--- config.mk ---
export PLATFORM = asap7
export DESIGN_NAME = cdb_flat
export DESIGN_NICKNAME = d
export VERILOG_FILES = /design/src/rtl/cdb_pkg.sv /design/src/rtl/cdb_if.sv /design/src/rtl/cdb_rr_select.sv /design/src/rtl/cdb.sv /design/src/flat_wrapper.sv
export SDC_FILE = /design/constraint.sdc
export NUM_CORES = 1
export LEC_CHECK = 0
export BUFFER_PORTS_ARGS = -buffer_cell BUFx4_ASAP7_75t_R
export CORE_MARGIN = 2
export CORE_UTILIZATION = 45
export CORNER = TC
export DETAILED_ROUTE_END_ITERATION = 10
export GPL_TIMING_DRIVEN = 0
export PLACE_DENSITY = 0.7
export SLEW_MARGIN = 15
export SYNTH_ARGS = -nofsm -noshare
export SYNTH_HDL_FRONTEND = slang
export SYNTH_SLANG_ARGS = --single-unit
--- constraint.sdc ---
# times in ps, capacitances in fF
create_clock -name clock -period 1480 [get_ports clock]
set_input_delay 296 -clock clock [delete_from_list [all_inputs] [get_ports clock]]
set_output_delay 296 -clock clock [all_outputs]
set_load 2 [all_outputs]
--- src/rtl/cdb_pkg.sv ---
// Shared types and defaults for the common data bus: result/write-port formats and widths.
package cdb_pkg;

    localparam int unsigned PRN_W          = 6;
    localparam int unsigned DATA_W         = 32;
    localparam int unsigned CDB_N          = 2;
    localparam int unsigned NUM_FU_DEFAULT = 4;

    typedef logic [PRN_W-1:0]  prn_t;
    typedef logic [DATA_W-1:0] data_t;

    typedef struct packed {
        prn_t  prn;
        data_t value;
    } fu_result_t;

    typedef struct packed {
        prn_t  prn;
        data_t value;
    } prf_write_t;

    function automatic int unsigned ptr_width(int unsigned n);
        return (n > 1) ? $clog2(n) : 1;
    endfunction

endpackage

--- src/rtl/cdb_if.sv ---
// FU-to-CDB handshake and CDB write-back bus; master drives results, slave is the CDB.
interface cdb_if import cdb_pkg::*; #(
    parameter int unsigned NUM_FU = NUM_FU_DEFAULT,
    parameter int unsigned WIDTH  = CDB_N
) ();

    logic       [NUM_FU-1:0]            fu_valid;
    fu_result_t [NUM_FU-1:0]            fu_result;
    logic       [NUM_FU-1:0]            fu_ready;
    logic                               squash;
    prf_write_t [WIDTH-1:0]             prf_write;
    prn_t       [WIDTH-1:0]             cdb_tag;
    logic       [$clog2(NUM_FU+1)-1:0]  occupancy;

    modport master (
        output fu_valid, fu_result, squash,
        input  fu_ready, prf_write, cdb_tag, occupancy
    );

    modport slave (
        input  fu_valid, fu_result, squash,
        output fu_ready, prf_write, cdb_tag, occupancy
    );

endinterface

--- src/rtl/cdb_rr_select.sv ---
// Round-robin multi-grant selector: grants up to WIDTH requesters starting at ptr, one-hot per slot.
module rr_select #(
    parameter int unsigned N     = 4,
    parameter int unsigned WIDTH = 2,
    parameter int unsigned PTR_W = (N > 1) ? $clog2(N) : 1
) (
    input  logic [N-1:0]            req,
    input  logic [PTR_W-1:0]        ptr,
    output logic [WIDTH-1:0][N-1:0] grant
);

    always_comb begin
        int unsigned taken;
        grant = '0;
        taken = 0;
        // Visit positions ptr, ptr+1, ... (mod N); the k-th hit lands in slot k.
        for (int unsigned k = 0; k < N; k++) begin
            for (int unsigned i = 0; i < N; i++) begin
                if (i == (32'(ptr) + k) % N && req[i]) begin
                    for (int unsigned s = 0; s < WIDTH; s++) begin
                        if (s == taken) grant[s][i] = 1'b1;
                    end
                    taken++;
                end
            end
        end
    end

endmodule

--- src/rtl/cdb.sv ---
// Common data bus: one holding entry per FU, up to WIDTH round-robin write-backs per cycle.
module cdb import cdb_pkg::*; #(
    parameter int unsigned NUM_FU = NUM_FU_DEFAULT,
    parameter int unsigned WIDTH  = CDB_N
) (
    input  logic  clock,
    input  logic  reset,
    cdb_if.slave  bus
);

    localparam int unsigned PTR_W = ptr_width(NUM_FU);
    localparam int unsigned OCC_W = $clog2(NUM_FU + 1);

    logic       [NUM_FU-1:0]            valid_q, valid_d;
    fu_result_t [NUM_FU-1:0]            entry_q, entry_d;
    logic       [PTR_W-1:0]             rr_ptr_q, rr_ptr_d;

    logic       [NUM_FU-1:0]            req;
    logic       [WIDTH-1:0][NUM_FU-1:0] grant;
    logic       [NUM_FU-1:0]            granted;
    logic       [NUM_FU-1:0]            ready;
    logic                               any_grant;
    logic       [PTR_W-1:0]             last_idx;
    prf_write_t [WIDTH-1:0]             wr;
    logic       [OCC_W-1:0]             occ;

    // A squash suppresses every grant, which zeroes the outputs and freezes rr_ptr.
    assign req = bus.squash ? '0 : valid_q;

    rr_select #(
        .N     (NUM_FU),
        .WIDTH (WIDTH),
        .PTR_W (PTR_W)
    ) u_rr_select (
        .req   (req),
        .ptr   (rr_ptr_q),
        .grant (grant)
    );

    always_comb begin
        granted   = '0;
        any_grant = 1'b0;
        last_idx  = rr_ptr_q;
        wr        = '0;
        for (int unsigned k = 0; k < WIDTH; k++) begin
            for (int unsigned i = 0; i < NUM_FU; i++) begin
                if (grant[k][i]) begin
                    granted[i] = 1'b1;
                    any_grant  = 1'b1;
                    last_idx   = PTR_W'(i);
                    wr[k]      = entry_q[i];
                end
            end
        end
    end

    assign ready = {NUM_FU{bus.squash}} | ~valid_q | granted;

    always_comb begin
        occ = '0;
        for (int unsigned i = 0; i < NUM_FU; i++) begin
            occ = occ + OCC_W'(valid_q[i]);
        end
    end

    assign bus.fu_ready  = ready;
    assign bus.prf_write = wr;
    assign bus.occupancy = occ;

    always_comb begin
        for (int unsigned k = 0; k < WIDTH; k++) begin
            bus.cdb_tag[k] = wr[k].prn;
        end
    end

    always_comb begin
        valid_d  = valid_q;
        entry_d  = entry_q;
        rr_ptr_d = rr_ptr_q;
        if (bus.squash) begin
            valid_d = '0;
        end else begin
            if (any_grant) begin
                rr_ptr_d = (last_idx == PTR_W'(NUM_FU - 1)) ? '0 : last_idx + PTR_W'(1);
            end
            for (int unsigned i = 0; i < NUM_FU; i++) begin
                if (granted[i]) valid_d[i] = 1'b0;
                // prn 0 carries nothing to write back, so it is accepted and dropped.
                if (bus.fu_valid[i] && ready[i] && bus.fu_result[i].prn != '0) begin
                    valid_d[i] = 1'b1;
                    entry_d[i] = bus.fu_result[i];
                end
            end
        end
    end

    always_ff @(posedge clock) begin
        if (reset) begin
            valid_q  <= '0;
            entry_q  <= '0;
            rr_ptr_q <= '0;
        end else begin
            valid_q  <= valid_d;
            entry_q  <= entry_d;
            rr_ptr_q <= rr_ptr_d;
        end
    end

endmodule
--- src/flat_wrapper.sv ---
// flat-port wrapper written by rule: the top's interface ports become plain ports
module cdb_flat import cdb_pkg::*;
#(
    parameter int unsigned NUM_FU = NUM_FU_DEFAULT,
    parameter int unsigned WIDTH  = CDB_N
)
  (clock, reset, bus_fu_valid, bus_fu_result, bus_squash, bus_fu_ready, bus_prf_write, bus_cdb_tag, bus_occupancy);
  cdb_if #(.NUM_FU(NUM_FU), .WIDTH(WIDTH)) bus_i ();
  input  logic clock;
  input  logic reset;
  input wire logic [$bits(bus_i.fu_valid)-1:0] bus_fu_valid;
  input wire logic [$bits(bus_i.fu_result)-1:0] bus_fu_result;
  input wire logic [$bits(bus_i.squash)-1:0] bus_squash;
  output wire logic [$bits(bus_i.fu_ready)-1:0] bus_fu_ready;
  output wire logic [$bits(bus_i.prf_write)-1:0] bus_prf_write;
  output wire logic [$bits(bus_i.cdb_tag)-1:0] bus_cdb_tag;
  output wire logic [$bits(bus_i.occupancy)-1:0] bus_occupancy;
  assign bus_i.fu_valid = bus_fu_valid;
  assign bus_i.fu_result = bus_fu_result;
  assign bus_i.squash = bus_squash;
  assign bus_fu_ready = bus_i.fu_ready;
  assign bus_prf_write = bus_i.prf_write;
  assign bus_cdb_tag = bus_i.cdb_tag;
  assign bus_occupancy = bus_i.occupancy;
  cdb #(.NUM_FU(NUM_FU), .WIDTH(WIDTH)) u_core (.clock(clock), .reset(reset), .bus(bus_i));
endmodule
# After elaboration in Yosys (flattened, before gate mapping)
# Cells that the tools add are included.
# classes
add_sub_neg	21
eq_ne	28
n_mux	117
bitwise_logic	4
reduce_logical	57
# op_table
operator	n
$logic_not A32 Y1	19
$eq A1 B32 Y1 const A	15
$add A32 B1 Y32 const B	14
$mux W32	14
$mux W38	8
$mux W1	85
$logic_and A1 B1 Y1	24
$reduce_bool A6 Y1	4
$mux W2	9
$eq A2 B2 Y1 const A	8
$reduce_and A2 Y1	5
$eq A1 B2 Y1 const A	4
$or A4 B4 Y4	2
$reduce_bool A2 Y1	4
$add A3 B1 Y3	2
$add A2 B1 Y2 const B	2
$add A2 B2 Y2 const B	2
$mux W4	1
$not A4 Y4	1
$add A1 B1 Y2	1
$eq A2 B2 Y1 const B	1
$reduce_or A2 Y1	1
$not A1 Y1	1
# word_totals
reg_bits	158
inputBits	159
out_inout_bits	95

# Longest topological paths before layout
# Gate-level depths: netlist of run 1.
# depth
ltp_word	41
depth_mapped	21
mapped_depth_nobuf	15

# Hierarchy
# A second synthesis of run 1 with hierarchy kept.
# hier_totals
hier_cells	1199
area_unflattened_um2	144.502
# modules_own_cells
mod	n_inst	cells_per_inst	area_per_inst_um2	seq_area_each_um2
cdb	1	1107	134.603	46.073
rr_select	1	92	9.900	0.000

# Worst setup path after synthesis of run 1
# Ideal clock, no wire load.
# synth_path
kind	input -> output
startpoint	input bus_squash
endpoint	output bus_prf_write[32]
arrival_ps	862.4
slack_ps	321.6
cell_stages	19
cell_sequence	BUFx4f > INVx1 > AND2x2 > AND3x1 > FAx1 > BUFx2 > INVx1 > OR4x1 > AOI22x1 > NOR2x1 > AO32x1 > NAND3x1 > AO21x1 > AND2x2 > BUFx2 > BUFx2 > OA222x2 > OAI21x1 > BUFx2
# synth_between
elab_chain_len	35
word_cells_on_any_way	96
cone_classes	add/sub: 14; mux: 51; reduce/logical: 31
# synth_lines
element	line	rtl
start: declaration	flat_wrapper.sv:13	input wire logic [$bits(bus_i.squash)-1:0] bus_squash;
$mux W4 (*)	cdb.sv:28	assign req = bus.squash ? '0 : valid_q;
$logic_and A1 B1 Y1	cdb_rr_select.sv:19	if (i == (32'(ptr) + k) % N && req[i]) begin
$mux W1	cdb_rr_select.sv:19	
$add A32 B1 Y32	cdb_rr_select.sv:23	taken++;
$mux W32	cdb_rr_select.sv:19	
$add A32 B1 Y32	cdb_rr_select.sv:23	
$mux W32	cdb_rr_select.sv:19	
$add A32 B1 Y32	cdb_rr_select.sv:23	
[... 19 more ...]	-	
$add A32 B1 Y32	cdb_rr_select.sv:23	
$mux W32	cdb_rr_select.sv:19	
$add A32 B1 Y32	cdb_rr_select.sv:23	
$mux W32	cdb_rr_select.sv:19	
$logic_not A32 Y1	cdb_rr_select.sv:21	if (s == taken) grant[s][i] = 1'b1;
$mux W1	cdb_rr_select.sv:21	
$mux W1	cdb_rr_select.sv:19	
$mux W38 (*)	cdb.sv:47	if (grant[k][i]) begin
end: declaration	flat_wrapper.sv:15	output wire logic [$bits(bus_i.prf_write)-1:0] bus_prf_write;
# Mark *: on every way between the ends. The rest lies on a longest branch, timed or not.

# Worst setup path in the final report of run 1
# layout_path
startpoint	input bus_squash
endpoint	output bus_prf_write[35]
# Same word-level chain as after synthesis.

==> reports/results.tsv, run 1 <==
stage	metric	value	unit
yosys	Ys Warns	1	
timing	Final min period	1252	ps
pwr	Leakage	0.162	uW
final_layout	most frequent cells in the layout	252 x BUFx4, 162 x NAND2x1, 158 x OA211x2, 158 x DFFHQNx1, 83 x BUFx2	
global_route	Overflow after GRT	0	
yosys	Synth cell types	35	
yosys	Post-synth ARST share	0	%
timing	Pins Over Slew Limit	0	
setup_path	CP max stage delay	49	ps
setup_path	Critical Path RT	1184	ps
setup_path	Reg2Reg Launch Point	u_core.rr_ptr_q[0]	
setup_path	r2r setup slk	769	ps
timing	clock skew	5.96	ps
global_route	largest net degree at the start of global routing	17	
hold_path	worst hold path type	register to register	
clocking	Root Buffer	BUFx4	
yosys	synthesized area	125	um2
setup_path	cells on worst reg2reg path	19	
timing	Final setup viols	0	
timing	headroom to the max-slew limit	72.2	%
route	final wirelength	4060	um
floorplan	Die Wd	20.7	um
floorplan	Initial Util	45.9	%
yosys	FF+latch count, synth	158	
timing	Max Fclk	799	MHz
timing	RSZ-0062 raised after global routing	no	
route	DRC viols	0	
final_layout	# fillers	1471	
yosys	Top FF cell, synth	DFFHQNx1	
yosys	mean area per synthesized cell	0.142	um2
clocking	setup bufs post-CTS	0	
final_layout	Nets	1314	
setup_path	CP most frequent cell	BUFx2	
floorplan	I/O Pins	254	
clocking	CTS Sinks	158	
yosys	Post-Syn Nets	1044	
setup_path	Crit Path Category	input pin to output pin	
setup_path	arrival time worst endpoint	956	ps
pwr	internal power	243	uW
global_route	first-pass GRT wire length	5890	um
clocking	clk buf depth	2	
global_route	GRT Total Usage	11.0	%
flow_run	Max Cap Viol	0	
final_layout	most common cell after layout, fill and taps aside	BUFx4	
floorplan	DIE AREA	428	um2
setup_path	critical path fanouts, max	10	
yosys	register area share after synthesis	36.8	%
hold_path	hold path cells	2	
clocking	Clk Latency, worst-skew pair	85	ps
setup_path	Worst Setup End Kind	output pin	
timing	Fin. Hold Viols	0	
place	DPL Wire Length	3140	um
timing	setup tns final	0	ps
route	first-pass detailed-route iteration total	4	
route	antenna-violating nets left	0	
hold_path	Hold EP	u_core.entry_q[81]	
final_layout	multi-input logic area	69.7	um2
hold_path	hold_sp	u_core.entry_q[81]	
route	routed vias	10768	
pwr	share of power burned in registers	42.7	%
setup_path	CP Cell Sequence	BUFx4f -> INVx1 -> AND2x2 -> AND3x1 -> FAx1 -> BUFx2 -> INVx1 -> OR4x1 -> AOI22x1 -> NOR2x1 -> AO32x1 -> NAND3x1 -> AO21x1 -> AND2x2 -> BUFx2 -> BUFx2 -> OA222x2 -> OAI21x1 -> BUFx2 -> BUFx4	
clocking	CTS tree	built	
floorplan	core area	273	um2
pwr	Logic pwr share	22.6	%
pwr	clock network fraction of design power	34.7	%
route	vias per cell	8.36	
pwr	VDD IR-drop max	0.00104	V
final_layout	fin cells	1288	
clocking	H-Tree Depth	4	
yosys	Mapped Cells	883	
timing	fin crit share	84.6	%
setup_path	Startpoint Class	input pin	
final_layout	Sequential Area	46.1	um2
pwr	Pwr per Cell Area	2170	nW/um2
run_status	status	finished clean	
route	1st-iter DRT viols	333	
clocking	clock slew at reported path FFs	17	ps
route	drt wl/cell	3.15	um
pwr	Switching Power	104	uW
place	I/O Buffers	251	
floorplan	row cnt	61	
final_layout	share of cells above drive strength 1	56.8	%
clocking	post-CTS sizing	0	
timing	Min Hold Slack	85.0	ps
global_route	number of global-route vias before repair	9707	
place	cell count after placement	1256	
final_layout	ANT cells	0	
place	final RePlAce weighted congestion	0.603	
pwr	Sw Ratio	30.0	%
setup_path	slowest stage cell, crit path	FAx1	
final_layout	area grow syn2layout	28.3	%
timing	Worst-Margin Slew	89.1	ps
clocking	CTS Hold Bufs	0	
clocking	TritonCTS Buffers	17	
floorplan	Die H	20.7	um
setup_path	RR Endpoint	u_core.entry_q[24]	
-- worst max-delay path: cells and delay by family --
family          cells  cell delay, ps
simple gates        6             199
fa+ha+maj           1              49
compound gates      5             172
buf+inv             8             231
-- cells by family after synthesis --
logic type | Yosys count | synth area share [%]
AOI/OAI and AO/OA | 356 | 37.2
xor gates and xnor gates | 6 | 0.769
adders and majority gates | 2 | 0.326
DFF | 158 | 36.8
and+or+nand+nor | 240 | 17.4
buffers and inverters | 121 | 7.52
-- worst max-delay path by stage --
| stage | to | from | slack [ps] |
|---|---|---|---|
| global placement | bus_prf_write[35] | bus_squash | 240 |
| floorplan | bus_prf_write[32] | bus_squash | 322 |
| detailed placement | bus_prf_write[35] | bus_squash | 237 |
| CTS | bus_prf_write[35] | bus_squash | 235 |
| finish | bus_prf_write[35] | bus_squash | 228 |
| global route | bus_prf_write[35] | bus_squash | 203 |
-- Yosys cell counts, drive strengths merged, types with 10 or more instances --
master	instances	area, um2
NOR2	11	0.962
DFFHQN	158	46.1
INV	15	0.671
OR3	13	1.14
AND3	15	1.31
OA211	158	18.4
OAI21	81	9.45
AO21	10	0.875
OR4	12	1.22
BUF	106	8.75
OA222	76	13.3
NAND2	162	14.2
-- state kept, by name (all words and copies together), names as in the netlist --
signal,count
u_core.valid_q,4
u_core.rr_ptr_q,2
u_core.entry_q,152
-- metal layers --
layer	vias to the layer above	wire length, um	share of wire, %	GRT usage [%]
M7	-	0	0	0
M6	0	0	0	0
M5	2	275	6.8	4.87
M4	179	494	12	4.84
M3	814	1800	44	20.6
M2	5858	1490	37	23.9
M1	3915	-	-	-
-- area by class of cell --
| cell class | instances | area share (%) |
|---|---|---|
| inverters | 15 | 0.417 |
| clock buffers | 20 | 2.54 |
| clock inverters | 12 | 1.37 |
| multi-input cells | 604 | 43.4 |
| plain buffers | 106 | 5.45 |
| flip-flops and latches | 158 | 28.7 |
| well taps | 122 | 2.21 |
| repair buffers | 251 | 15.9 |
-- power by group through the flow --
stage / registers (uW) / logic (uW) / clock network [uW]
floorplan: 152 / 53.6 / 0
global placement: 153 / 78.0 / 0
detailed placement: 153 / 78.4 / 0
CTS: 149 / 78.7 / 121
global route: 149 / 82.0 / 125
finish: 148 / 78.8 / 121
-- per-stage QoR --
step | cell area (um2) | util (%) | worst slack [ps] | power (uW)
final | 161 | 58.8 | 228 | 348
after floorplan | 125 | - | 322 | 205
after detailed placement | 154 | 56.5 | 237 | 231
after CTS | 161 | 58.8 | 235 | 348
after global routing | 161 | 58.8 | 203 | 356
after global placement | 154 | 56.5 | 240 | 231
Power figures use the tool's default switching activity.
==> run 2: changes to the inputs <==
- ABC_AREA: default -> 1
- clock period: 1480 -> 1220 ps (I/O delays scaled with it)
==> run 2 against run 1 <==
  * Hold slack lost 31 ps
  * Setup slack got worse by 210 ps
  * Flip-flop and latch count unchanged
  * Die area up 5.0%
  * Critical path type unchanged
  * Critical endpoint is now bus_prf_write[32]
  * Largest cell class unchanged
==> reports/results.tsv, run 2 <==
stage	metric	value	unit
flow_run	Max Cap Viol	0	
clocking	TritonCTS Buffers	17	
route	DRC viols	0	
yosys	synthesized area	133	um2
floorplan	row cnt	63	
yosys	Synth cell types	35	
clocking	Clk Latency, worst-skew pair	86	ps
timing	fin crit share	98.6	%
timing	setup tns final	0	ps
route	antenna-violating nets left	0	
yosys	Post-synth ARST share	0	%
yosys	Commonest cells post-synth	190 x OA21x2, 186 x INVx1, 158 x DFFHQNx1, 131 x AOI21x1, 77 x AO221x1	
route	vias per cell	7.60	
floorplan	DIE AREA	449	um2
setup_path	Startpoint Class	input pin	
setup_path	arrival time worst endpoint	959	ps
final_layout	Largest register FFs	152	
pwr	clock network fraction of design power	35.7	%
final_layout	share of cells above drive strength 1	45.5	%
global_route	Overflow after GRT	0	
final_layout	most common cell after layout, fill and taps aside	BUFx4	
yosys	Post-Syn Nets	1214	
final_layout	largest registers	u_core.entry_q (152), u_core.valid_q (4), u_core.rr_ptr_q (2)	
yosys	register area share after synthesis	34.7	%
clocking	CTS tree	built	
route	routed vias	11173	
yosys	Top FF cell, synth	DFFHQNx1	
pwr	Total Power	453	uW
pwr	VDD IR-drop max	0.00122	V
global_route	GRT Total Usage	11.1	%
final_layout	fin cells	1470	
yosys	top post-synthesis cells by area	DFFHQNx1 35%, OA21x2 15%, AOI21x1 11%	
route	drt wl/cell	2.87	um
timing	Worst-Margin Slew	70.1	ps
final_layout	# fillers	1580	
pwr	Leakage	0.170	uW
clocking	clock slew at reported path FFs	16	ps
yosys	Mapped Cells	1053	
pwr	Sw Ratio	28.9	%
timing	Max Fclk	831	MHz
clocking	H-Tree Depth	4	
floorplan	Die H	21.2	um
hold_path	worst hold path type	register to register	
yosys	Synth area leader	DFFHQNx1	
pwr	Logic pwr share	25.4	%
place	final RePlAce weighted congestion	0.575	
final_layout	Nets	1492	
route	first-pass detailed-route iteration total	4	
timing	headroom to the max-slew limit	78.1	%
setup_path	Critical Path RT	976	ps
timing	Final min period	1203	ps
yosys	most common cell in the netlist	OA21x2	
floorplan	core area	291	um2
setup_path	Worst Setup End Kind	output pin	
global_route	number of global-route vias before repair	10177	
final_layout	most frequent cells in the layout	255 x BUFx4, 190 x OA21x2, 186 x INVx1	
yosys	mean area per synthesized cell	0.126	um2
timing	Pins Over Slew Limit	0	
place	cell count after placement	1430	
floorplan	I/O Pins	254	
timing	Fin. Hold Viols	0	
clocking	Root Buffer	BUFx4	
run_status	status	finished clean	
yosys	Ys Warns	1	
pwr	Pwr per Cell Area	2670	nW/um2
route	1st-iter DRT viols	268	
global_route	largest net degree at the start of global routing	17	
timing	Final setup viols	0	
place	I/O Buffers	251	
setup_path	critical path fanouts, max	10	
pwr	share of power burned in registers	38.9	%
place	DPL Wire Length	3380	um
yosys	Synth top area share	34.7	%
pwr	Switching Power	131	uW
clocking	post-CTS sizing	0	
global_route	first-pass GRT wire length	6130	um
setup_path	Crit Path Category	input pin to output pin	
final_layout	area grow syn2layout	27.5	%
pwr	internal power	322	uW
final_layout	ANT cells	0	
clocking	clk buf depth	2	
yosys	FF+latch count, synth	158	
final_layout	register with the most flip-flops	u_core.entry_q	
route	final wirelength	4220	um
floorplan	Initial Util	45.7	%
clocking	CTS Sinks	158	
timing	clock skew	5.14	ps
floorplan	Die Wd	21.2	um
[run 2: cell count changes in the layout (fill, tap and decap cells not counted), moves of 8 or more]
cell,previous run,this run
BUFx3,15,23
OA211x2,158,1
INVx1,14,186
AO22x1,1,76
OA222x2,76,0
OAI21x1,81,20
BUFx2,83,69
OA21x2,9,190
NAND2x1,162,17
AOI21x1,6,131
AO221x1,1,77
[run 2: worst paths after layout]
| path | cells past startpoint | endpoint | start | slack [ps] |
|---|---|---|---|---|
| hold / removal | 1 | u_core.entry_q[151] | u_core.entry_q[151] | 54 |
| setup reg to reg | 28 | u_core.entry_q[105] | u_core.rr_ptr_q[1] | 425 |
| setup / recovery | 27 | bus_prf_write[32] | bus_squash | 17 |
| hold reg to reg | 1 | u_core.entry_q[151] | u_core.entry_q[151] | 54 |
[run 2: final cells by class]
type                            instances  area (um2)  area share [%]
Clock inverter                          8       0.714           0.422
Inverter                              192        8.54            5.04
Buffer                                 99        8.59            5.07
Timing Repair Buffer                  259        26.3            15.5
Multi-Input combinational cell        604        70.2            41.4
Sequential cell                       158        46.1            27.2
Clock buffer                           24        5.42            3.20
Tap cell                              126        3.67            2.17
[run 2: kinds of logic after synthesis]
logic type,share of synthesized area (%)
flip-flops,34.7
adder cells (fa/ha/maj),0.307
XOR/XNOR,0.735
AO/OA/AOI/OAI,44.5
AND/OR/NAND/NOR,7.18
buffers and inverters,12.6
[run 2: timing repair]
item,4_1_cts,5_1_grt
setup buffers,1,7
endpoints found under the setup margin,89,36
pin swaps,1,8
hold buffers,0,0
endpoints found under the hold margin,0,0
gates cloned,0,0
[run 2: power groups by stage]
stage / sequential (uW) / combinational, uW / clock, uW
floorplan: 181 / 79.2 / 0
global placement: 181 / 113 / 0
finish: 176 / 115 / 162
CTS: 177 / 114 / 162
global route: 177 / 120 / 168
detailed placement: 182 / 113 / 0
[run 2: critical path: stages]
cell and delay, ps:
BUFx12f 15, NOR2x2 14, AND3x1 25, AO21x1 23
OR3x1 27, BUFx3 24, FAx1 58, BUFx3 36
NAND3x2 15, NAND2x1 20, NOR2x1 20, OAI21x1 27
AOI21x1 26, OAI21x1 33, AOI21x1 24, OAI21x1 28
XOR2x2 38, XOR2x1 31, OAI21x1 29, NOR2x2 20
AOI21x1 23, INVx2 15, BUFx6f 23, BUFx6f 24
AO221x1 34, BUFx3 20, BUFx4 26
[run 2: stage by stage]
| step | hold slack, ps | util, % | setup WS (ps) | cell area [um2] |
|---|---|---|---|---|
| final | 54.0 | 58.2 | 16.9 | 169 |
| after global placement | 53.0 | 55.9 | -94.0 | 163 |
| after detailed placement | 53.9 | 55.9 | -97.5 | 163 |
| after global routing | 55.0 | 58.2 | -0.225 | 169 |
| after floorplan | 51.4 | - | -7.70 | 133 |
| after CTS | 53.9 | 58.0 | 3.04 | 169 |
[run 2: layer usage]
metal  wire length (um)  GRT usage [%]
M2                 1550           23.8
M3                 1840           20.3
M4                  600           6.24
M5                  223           4.09
M6                    0              0
M7                    0              0
==> run 3: changes to the inputs <==
- CORE_MARGIN: 2 -> 1
==> run 3 against run 2 <==
  * Critical path type unchanged
  * Hold slack got worse by 0.83 ps
  * Setup slack improved by 8.5 ps
  * Sequential power barely moved
==> reports/results.tsv, run 3 (same netlist as run 2, synthesis figures left out) <==
stage	metric	value	unit
run_status	status	finished clean	
final_layout	Sequential Area	46.1	um2
place	I/O Buffers	251	
floorplan	row cnt	63	
clocking	CTS tree	built	
floorplan	Die H	19.2	um
route	vias per cell	7.71	
clocking	CTS Sinks	158	
floorplan	I/O Pins	254	
global_route	number of global-route vias before repair	10414	
clocking	clk buf depth	2	
setup_path	Critical Path RT	976	ps
clocking	Clk Latency, worst-skew pair	86	ps
route	final wirelength	3970	um
final_layout	Largest register FFs	152	
hold_path	worst hold path type	register to register	
route	first-pass detailed-route iteration total	4	
pwr	Leakage	0.170	uW
setup_path	CP most frequent cell	OAI21x1	
route	drt wl/cell	2.71	um
clocking	TritonCTS Buffers	17	
setup_path	Worst Setup End Kind	output pin	
setup_path	Reg2Reg Launch Point	u_core.rr_ptr_q[1]	
final_layout	most frequent cells in the layout	255 x BUFx4, 190 x OA21x2, 186 x INVx1	
timing	headroom to the max-slew limit	78.9	%
global_route	Overflow after GRT	0	
route	DRC viols	0	
global_route	first-pass GRT wire length	5850	um
route	1st-iter DRT viols	290	
final_layout	Nets	1489	
floorplan	Die Wd	19.2	um
setup_path	Worst Setup SP	bus_squash	
timing	Final min period	1195	ps
setup_path	Startpoint Class	input pin	
timing	Pins Over Slew Limit	0	
setup_path	CP max stage delay	62	ps
pwr	VDD IR-drop max	0.000904	V
setup_path	Crit Path Category	input pin to output pin	
setup_path	critical path fanouts, max	10	
final_layout	largest registers	u_core.entry_q (152), u_core.valid_q (4), u_core.rr_ptr_q (2)	
place	dpl ws	-96.6	ps
final_layout	share of cells above drive strength 1	45.4	%
global_route	GRT Total Usage	13.0	%
timing	fin crit share	97.9	%
floorplan	core area	291	um2
timing	Fin. Hold Viols	0	
final_layout	multi-input logic area	70.2	um2
global_route	largest net degree at the start of global routing	17	
route	antenna-violating nets left	0	
timing	Min Hold Slack	53.1	ps
final_layout	most common cell after layout, fill and taps aside	BUFx4	
clocking	H-Tree Depth	4	
clocking	clock slew at reported path FFs	17	ps
pwr	Total Power	454	uW
place	DPL Wire Length	3120	um
timing	Max Fclk	837	MHz
place	DP Area	163	um2
clocking	Root Buffer	BUFx4	
pwr	Pwr per Cell Area	2670	nW/um2
final_layout	area grow syn2layout	28.1	%
final_layout	register with the most flip-flops	u_core.entry_q	
final_layout	# fillers	1521	
timing	Final WS setup	25.4	ps
setup_path	arrival time worst endpoint	951	ps
timing	clock skew	5.50	ps
timing	Worst-Margin Slew	67.6	ps
final_layout	design area	170	um2
place	final RePlAce weighted congestion	0.585	
route	routed vias	11305	
setup_path	slowest stage cell, crit path	FAx1	
flow_run	Max Cap Viol	0	
final_layout	ANT cells	0	
floorplan	Initial Util	45.7	%
timing	Final setup viols	0	
floorplan	DIE AREA	368	um2
hold_path	hold_sp	u_core.entry_q[75]	
-- run 3: final cells by class --
type,count,share of cell area (%)
Sequential cell,158,27.1
Multi-Input combinational cell,604,41.2
Timing Repair Buffer,256,15.3
Tap cell,126,2.16
Clock buffer,22,2.91
Inverter,192,5.02
Clock inverter,10,1.29
Buffer,99,5.05
-- run 3: repair_timing --
action | 4_1_cts | 5_1_grt
hold buffers | 0 | 0
endpoints found under the setup margin | 89 | 36
pin swaps | 1 | 4
setup buffers | 1 | 4
gates resized for setup | 0 | 1
-- run 3: metrics by stage --
step / cells / TNS [ps] / utilization, %
floorplan: 1053 / -38.5 / -
global placement: 1430 / -3917 / 55.9
detailed placement: 1430 / -3919 / 55.9
CTS: 1463 / 0 / 58.3
global route: 1467 / -1.03 / 58.5
finish: 1467 / 0 / 58.5
-- run 3: final timing paths --
path / depth (start not counted) / slack (ps) / to
setup / recovery: 27 / 25 / bus_prf_write[32]
hold / removal: 1 / 53 / u_core.entry_q[75]
setup reg to reg: 26 / 425 / u_core.entry_q[148]
hold reg to reg: 1 / 53 / u_core.entry_q[75]
-- run 3: routing by layer --
| metal | routed length, um | part of all wire (%) | global-route usage, % |
|---|---|---|---|
| M7 | 0 | 0 | 0 |
| M3 | 1790 | 45 | 24.9 |
| M5 | 161 | 4.1 | 3.46 |
| M2 | 1480 | 37 | 30.4 |
| M4 | 529 | 13 | 4.77 |
| M6 | 4 | 0.10 | 0.120 |
-- run 3: where the power goes --
group | internal (uW) | switching [uW] | total (uW)
Clock | 92.1 | 71.6 | 164
Sequential | 168 | 7.57 | 176
Combinational | 55.6 | 58.9 | 115
-- run 3: worst max-delay path: cells and delay by family --
| kind | cells | cell delay, ps |
|---|---|---|
| AOI/OAI and AO/OA | 10 | 266 |
| buffers and inverters | 8 | 171 |
| and+or+nand+nor | 6 | 127 |
| xor gates and xnor gates | 2 | 68 |
| adders and majority gates | 1 | 62 |
